**src/rtl/data_memory_unit_if.sv**
```systemverilog
// data_memory_unit_if: pipeline-side load/store bus, debug port and status of the data memory.
interface data_memory_unit_if #(
  parameter int BITS_SIZE      = 32,
  parameter int BITS_EXTENSION = 2,
  parameter int BITS_ERRCNT    = 8
);
  logic                      i_step;
  logic [BITS_SIZE-1:0]      i_alu_address;
  logic [BITS_SIZE-1:0]      i_debug_address;
  logic [BITS_SIZE-1:0]      i_data_register;
  logic                      i_flag_mem_read;
  logic                      i_flag_mem_write;
  logic [BITS_EXTENSION-1:0] i_ctl_data_size_mem;
  logic                      i_unsigned_load;
  logic [BITS_SIZE-1:0]      o_data_read;
  logic [BITS_SIZE-1:0]      o_debug_data;
  logic                      o_busy;
  logic                      o_misaligned;
  logic [BITS_ERRCNT-1:0]    o_error_count;
  modport master (
    output i_step, i_alu_address, i_debug_address, i_data_register, i_flag_mem_read,
           i_flag_mem_write, i_ctl_data_size_mem, i_unsigned_load,
    input  o_data_read, o_debug_data, o_busy, o_misaligned, o_error_count
  );
  modport slave (
    input  i_step, i_alu_address, i_debug_address, i_data_register, i_flag_mem_read,
           i_flag_mem_write, i_ctl_data_size_mem, i_unsigned_load,
    output o_data_read, o_debug_data, o_busy, o_misaligned, o_error_count
  );
endinterface

```
**src/rtl/data_memory_unit.sv**
```systemverilog
// data_memory_unit: byte-lane data memory with alignment checking, debug read port and clear-on-reset sequencer.
module data_memory_unit #(
  parameter int BITS_SIZE      = 32,
  parameter int SIZE_MEM_DATA  = 64,
  parameter int BITS_EXTENSION = 2,
  parameter int BITS_ERRCNT    = 8
) (
  input logic i_clk,
  input logic i_reset,
  data_memory_unit_if.slave bus
);
  localparam int AW = $clog2(SIZE_MEM_DATA);
  typedef enum logic {CLEAR, IDLE} state_t;
  state_t state, state_next;
  logic [AW-1:0] clr_ptr;
  logic [BITS_SIZE-1:0] mem [SIZE_MEM_DATA];
  logic [AW-1:0] idx;
  logic [1:0] lane;
  logic sz_w, sz_b, sz_h, active, fault, we, uns;
  logic [BITS_SIZE-1:0] rword, wmask, wdata, din;
  logic [7:0] rbyte;
  logic [15:0] rhalf;
  logic unused_bits;
  assign idx = bus.i_alu_address[AW+1:2];
  assign lane = bus.i_alu_address[1:0];
  assign din = bus.i_data_register;
  assign uns = bus.i_unsigned_load;
  assign unused_bits = ^{bus.i_alu_address[BITS_SIZE-1:AW+2], bus.i_debug_address[BITS_SIZE-1:AW]};
  assign sz_w = bus.i_ctl_data_size_mem == BITS_EXTENSION'(0);
  assign sz_b = bus.i_ctl_data_size_mem == BITS_EXTENSION'(1);
  assign sz_h = bus.i_ctl_data_size_mem == BITS_EXTENSION'(2);
  assign bus.o_busy = state == CLEAR;
  assign active = (bus.i_flag_mem_read | bus.i_flag_mem_write) & bus.i_step & ~bus.o_busy;
  // anything that is not a naturally aligned byte/half/word is a fault, including the reserved code
  assign fault = ~((sz_w & lane == 2'b00) | sz_b | (sz_h & ~lane[0]));
  assign bus.o_misaligned = active & fault;
  assign we = active & bus.i_flag_mem_write & ~fault;
  assign rword = mem[idx];
  assign rbyte = 8'(rword >> {lane, 3'b000});
  assign rhalf = 16'(rword >> {lane[1], 4'b0000});
  assign wmask = sz_b ? BITS_SIZE'(8'hff) << {lane, 3'b000} :
                 sz_h ? BITS_SIZE'(16'hffff) << {lane[1], 4'b0000} : '1;
  assign wdata = sz_b ? BITS_SIZE'(din[7:0]) << {lane, 3'b000} :
                 sz_h ? BITS_SIZE'(din[15:0]) << {lane[1], 4'b0000} : din;
  assign bus.o_data_read = ~(active & bus.i_flag_mem_read & ~fault) ? '0 :
                           sz_b ? {{(BITS_SIZE-8){~uns & rbyte[7]}}, rbyte} :
                           sz_h ? {{(BITS_SIZE-16){~uns & rhalf[15]}}, rhalf} : rword;
  always_comb begin
    state_next = state;
    if (state == CLEAR && clr_ptr == AW'(SIZE_MEM_DATA-1)) state_next = IDLE;
  end
  always_ff @(posedge i_clk) begin
    if (i_reset) begin
      state <= CLEAR;
      clr_ptr <= '0;
    end else begin
      state <= state_next;
      clr_ptr <= bus.o_busy ? clr_ptr + 1'b1 : clr_ptr;
    end
  end
  always_ff @(posedge i_clk) begin
    if (bus.o_busy) mem[clr_ptr] <= '0;
    else if (we) mem[idx] <= (rword & ~wmask) | (wdata & wmask);
  end
  always_ff @(posedge i_clk) begin
    bus.o_debug_data <= (i_reset | bus.o_busy) ? '0 : mem[bus.i_debug_address[AW-1:0]];
    if (i_reset) bus.o_error_count <= '0;
    else if (bus.o_misaligned & ~&bus.o_error_count) bus.o_error_count <= bus.o_error_count + 1'b1;
  end
endmodule

```
**src/flat_wrapper.sv**
```systemverilog
// flat-port wrapper written by rule: the top's interface ports become plain ports
module data_memory_unit_flat 
#(
  parameter int BITS_SIZE      = 32,
  parameter int SIZE_MEM_DATA  = 64,
  parameter int BITS_EXTENSION = 2,
  parameter int BITS_ERRCNT    = 8
)
  (i_clk, i_reset, bus_i_step, bus_i_alu_address, bus_i_debug_address, bus_i_data_register, bus_i_flag_mem_read, bus_i_flag_mem_write, bus_i_ctl_data_size_mem, bus_i_unsigned_load, bus_o_data_read, bus_o_debug_data, bus_o_busy, bus_o_misaligned, bus_o_error_count);
  data_memory_unit_if #(.BITS_SIZE(BITS_SIZE), .BITS_EXTENSION(BITS_EXTENSION), .BITS_ERRCNT(BITS_ERRCNT)) bus_i ();
  input logic i_clk;
  input logic i_reset;
  input wire logic [$bits(bus_i.i_step)-1:0] bus_i_step;
  input wire logic [$bits(bus_i.i_alu_address)-1:0] bus_i_alu_address;
  input wire logic [$bits(bus_i.i_debug_address)-1:0] bus_i_debug_address;
  input wire logic [$bits(bus_i.i_data_register)-1:0] bus_i_data_register;
  input wire logic [$bits(bus_i.i_flag_mem_read)-1:0] bus_i_flag_mem_read;
  input wire logic [$bits(bus_i.i_flag_mem_write)-1:0] bus_i_flag_mem_write;
  input wire logic [$bits(bus_i.i_ctl_data_size_mem)-1:0] bus_i_ctl_data_size_mem;
  input wire logic [$bits(bus_i.i_unsigned_load)-1:0] bus_i_unsigned_load;
  output wire logic [$bits(bus_i.o_data_read)-1:0] bus_o_data_read;
  output wire logic [$bits(bus_i.o_debug_data)-1:0] bus_o_debug_data;
  output wire logic [$bits(bus_i.o_busy)-1:0] bus_o_busy;
  output wire logic [$bits(bus_i.o_misaligned)-1:0] bus_o_misaligned;
  output wire logic [$bits(bus_i.o_error_count)-1:0] bus_o_error_count;
  assign bus_i.i_step = bus_i_step;
  assign bus_i.i_alu_address = bus_i_alu_address;
  assign bus_i.i_debug_address = bus_i_debug_address;
  assign bus_i.i_data_register = bus_i_data_register;
  assign bus_i.i_flag_mem_read = bus_i_flag_mem_read;
  assign bus_i.i_flag_mem_write = bus_i_flag_mem_write;
  assign bus_i.i_ctl_data_size_mem = bus_i_ctl_data_size_mem;
  assign bus_i.i_unsigned_load = bus_i_unsigned_load;
  assign bus_o_data_read = bus_i.o_data_read;
  assign bus_o_debug_data = bus_i.o_debug_data;
  assign bus_o_busy = bus_i.o_busy;
  assign bus_o_misaligned = bus_i.o_misaligned;
  assign bus_o_error_count = bus_i.o_error_count;
  data_memory_unit #(.BITS_SIZE(BITS_SIZE), .SIZE_MEM_DATA(SIZE_MEM_DATA), .BITS_EXTENSION(BITS_EXTENSION), .BITS_ERRCNT(BITS_ERRCNT)) u_core (.i_clk(i_clk), .i_reset(i_reset), .bus(bus_i));
endmodule
```
**config.mk**
```make
export PLATFORM = asap7
export DESIGN_NAME = data_memory_unit_flat
export DESIGN_NICKNAME = d
export VERILOG_FILES = /design/src/rtl/data_memory_unit_if.sv /design/src/rtl/data_memory_unit.sv /design/src/flat_wrapper.sv
export SDC_FILE = /design/constraint.sdc
export NUM_CORES = 2
export LEC_CHECK = 0
export ABC_AREA = 1
export CORE_AREA = 1 1 62.8 69.2
export CORNER = TC
export DETAILED_ROUTE_END_ITERATION = 8
export DIE_AREA = 0 0 63.8 70.2
export DONT_BUFFER_PORTS = 1
export HOLD_SLACK_MARGIN = 12.0
export MAX_ROUTING_LAYER = M5
export PLACE_DENSITY = 0.63
export SKIP_CTS_REPAIR_TIMING = 1
export SLEW_MARGIN = 20
export SYNTH_ARGS = -nofsm -noshare
export SYNTH_HDL_FRONTEND = slang
export SYNTH_SLANG_ARGS = --single-unit
```
**constraint.sdc**
```tcl
# times in ps, capacitances in fF
create_clock -name i_clk -period 446 [get_ports i_clk]
set_input_delay 44.6 -clock i_clk [delete_from_list [all_inputs] [get_ports i_clk]]
set_output_delay 44.6 -clock i_clk [all_outputs]
set_load 3 [all_outputs]
```
==> flow_summary.json <==
{
  "drive_gt1_share_pct": 22.0,
  "yosysWarnings": 1,
  "numPortBuffers": 0,
  "finalPower_w": 0.0135,
  "crit_type": "primary input to output pin",
  "yosysMostFrequentCell": "AO21x1",
  "syn_inst": 16000,
  "clock_sinks": 2095,
  "synthArstFlopShare_pct": 0,
  "arrival_ps": 626,
  "die_w_um": 63.8,
  "worstSetupStartpoint": "bus_i_alu_address[2]",
  "r2r-start": "u_core.state$_SDFFE_PP0P_",
  "diodes": 0,
  "synth_area_per_cell_um2": 0.118,
  "avgViaCountPerCell": 9.16,
  "violations": "max-slew violations, negative setup slack",
  "wire_per_inst_um": 3.83,
  "path_clk_slew_ps": 16,
  "cp_max_fo": 56,
  "cts_htree_levels": 3,
  "drc_errors": 0,
  "fmax_ghz": 1.49,
  "synth-seq-cells": 2095,
  "period_share_pct": 150,
  "p_per_area_nw_per_um2": 6430,
  "routabilityCongestion": 0.701,
  "worstPathRequired_ps": 401,
  "syn-cell-area_um2": 1880,
  "startpoint_type": "primary input",
  "setup_viol": 2090,
  "hp-start": "bus_i_debug_address[3]",
  "cp_slowest_stage_delay_ps": 60,
  "grt_max_degree": 211,
  "slew_headroom_pct": -19.1,
  "dp_hpwl_um": 42600,
  "synth_top_area_share_pct": 32.5,
  "grt_pass1_vias": 127000,
  "clock_skew_ps": 17.5,
  "drv_slew": 89,
  "cap_violations": 0,
  "drtIter0Drc": 3218,
  "cp-end-kind": "output pin",
  "die_h_um": 70.2,
  "placeableCoreArea_um2": 4200,
  "cpMostUsedCell": "BUFx24",
  "drt_first_pass_iters": 5,
  "p_leak_nw": 2170,
  "synth_top_area_cell": "DFFHQNx1",
  "dr_wl_m4_um": 9800,
  "synth.top_cells.by_count": "AO21x1, OAI21x1, DFFHQNx1",
  "clock_latency_ps": 133,
  "vias": 158000,
  "synth_fp_nets": 16100,
  "track_usage_pct": 21.1,
  "hold_viol_final": 0,
  "io_pins": 178,
  "seq_area_frac_synth_pct": 32.5,
  "drtAntennaViolNets": 0,
  "cts_tree": "done",
  "grt_overflow_total": 0,
  "finalCriticalPeriod_ps": 671,
  "synth.area.top_cells": "DFFHQNx1, AO21x1, OAI21x1, NAND2x1, OA21x2",
  "status": "finished with violations",
  "wl_m3_um": 33100,
  "hold_class": "primary input to flop",
  "placed_cells": 16700,
  "area_growth_pct": 12.0,
  "wirelength_m2_um": 21700,
  "cts_root_buf": "BUFx16f",
  "grt_pass1_wl_um": 87500,
  "routed_wirelength_um": 66200,
  "start_util_pct": 44.8,
  "synth_ff_type": "DFFHQNx1",
  "fin_cells": 17300,
  "dieArea_um2": 4480,
  "rsz0062_at_grt": "yes",
  "nNetsFinal": 16500,
  "ir_drop_mv": 5.68,
  "setup_slack_ps": -225,
  "max_slew.worst_pin.slew_ps": 381,
  "worstPathCellList": "BUFx24 -> BUFx24 -> BUFx24 -> BUFx24 -> BUFx24 -> BUFx24 -> AOI211x1 -> NOR2x1 -> OAI21x1 -> AOI21x1 -> OAI21x1 -> AOI21x1 -> NOR2x1 -> AOI21x1 -> OAI21x1 -> BUFx10 -> NOR2x2 -> BUFx6f",
  "clockBufferDepth": 4,
  "cts_buffers": 120,
  "cp_slowest_cell": "BUFx24",
  "ys_types": 36,
  "fp-row-count": 252
}
==> kinds of logic (layout without fill, tap and decap cells) <==
logic type,after synthesis,count (layout),synth area share [%]
compound gates,8243,8243,44.8
buf+inv,2902,3395,9.59
simple gates,2766,2766,13.1
flops,2095,2095,32.5
==> critical path, delay by kind of cell <==
family | cells | cell delay, ps
AO/OA/AOI/OAI | 7 | 188
buffers and inverters | 8 | 260
AND/OR/NAND/NOR | 3 | 54
==> through the flow <==
| stage | worst slack (ps) | instance area, um2 | hold slack [ps] | setup TNS [ps] | util [%] |
|---|---|---|---|---|---|
| 2_1_floorplan | 7.26 | 1880 | 56.0 | 0 | - |
| 3_3_place_gp | -303 | 1970 | 44.4 | -439983 | 47.0 |
| 3_5_place_dp | -290 | 1970 | 44.6 | -439493 | 47.0 |
| 4_1_cts | -273 | 2040 | -124 | -115926 | 48.6 |
| 5_1_grt | -201 | 2110 | 11.3 | -67653 | 50.2 |
| 6_report | -225 | 2110 | 19.5 | -90344 | 50.2 |
==> path summary, 6_finish.rpt <==
kind	end	slack [ps]	cells past startpoint
min reg2reg	u_core.mem[29][23]$_DFFE_PP_	59	1
max reg2reg	u_core.mem[7][0]$_DFFE_PP_	-55	15
max	bus_o_data_read[18]	-225	18
min	u_core.bus.o_debug_data[8]$_SDFF_PP0_	20	5
==> registers in the layout, summed over array words and instances, names as in the netlist <==
register                  flops
u_core.mem                 2048
u_core.bus.o_debug_data      32
u_core.clr_ptr                6
u_core.state                  1
u_core.bus.o_error_count      8
==> area by class of cell <==
cell class	count	area [um2]
fillers	21500	2090
multi-input cells	11000	1100
flip-flops and latches	2095	611
repair buffers	1936	254
clock buffers	189	65.4
inverters	1248	55.2
well taps	758	22.1
clock inverters	22	2.49
==> cell usage in the layout, fill, tap and decap left out, drive strengths merged <==
cell / count
AO21: 3954
OAI21: 2537
BUF: 2125
DFFHQN: 2095
NAND2: 1455
INV: 1268
OA21: 1078
NOR2: 904
AOI21: 346
AND2: 216
AOI211: 111
OAI22: 95
AND3: 94
OR3: 50
OA211: 43
NAND3: 25
AO22: 19
AOI221: 17
NOR3: 16
AOI22: 16
AO221: 15
AO32: 10
OR2: 3
CKINVDC: 2
OA22: 1
OR4: 1
AO31: 1
AND4: 1
AND5: 1
==> metal layers <==
metal	part of all wire, %	vias to the layer above	GRT usage, %
M1	-	54800	-
M2	33	89000	38.1
M3	50	13300	35.0
M4	15	931	3.48
M5	2.3	0	2.00
M6	0	0	-
M7	0	-	-
==> power breakdown <==
part	switching, W	internal, W
Sequential	0.0000797	0.00571
Combinational	0.00127	0.00105
Clock	0.00214	0.00328
Total	0.00349	0.0100
(Power assumes the default switching activity.)
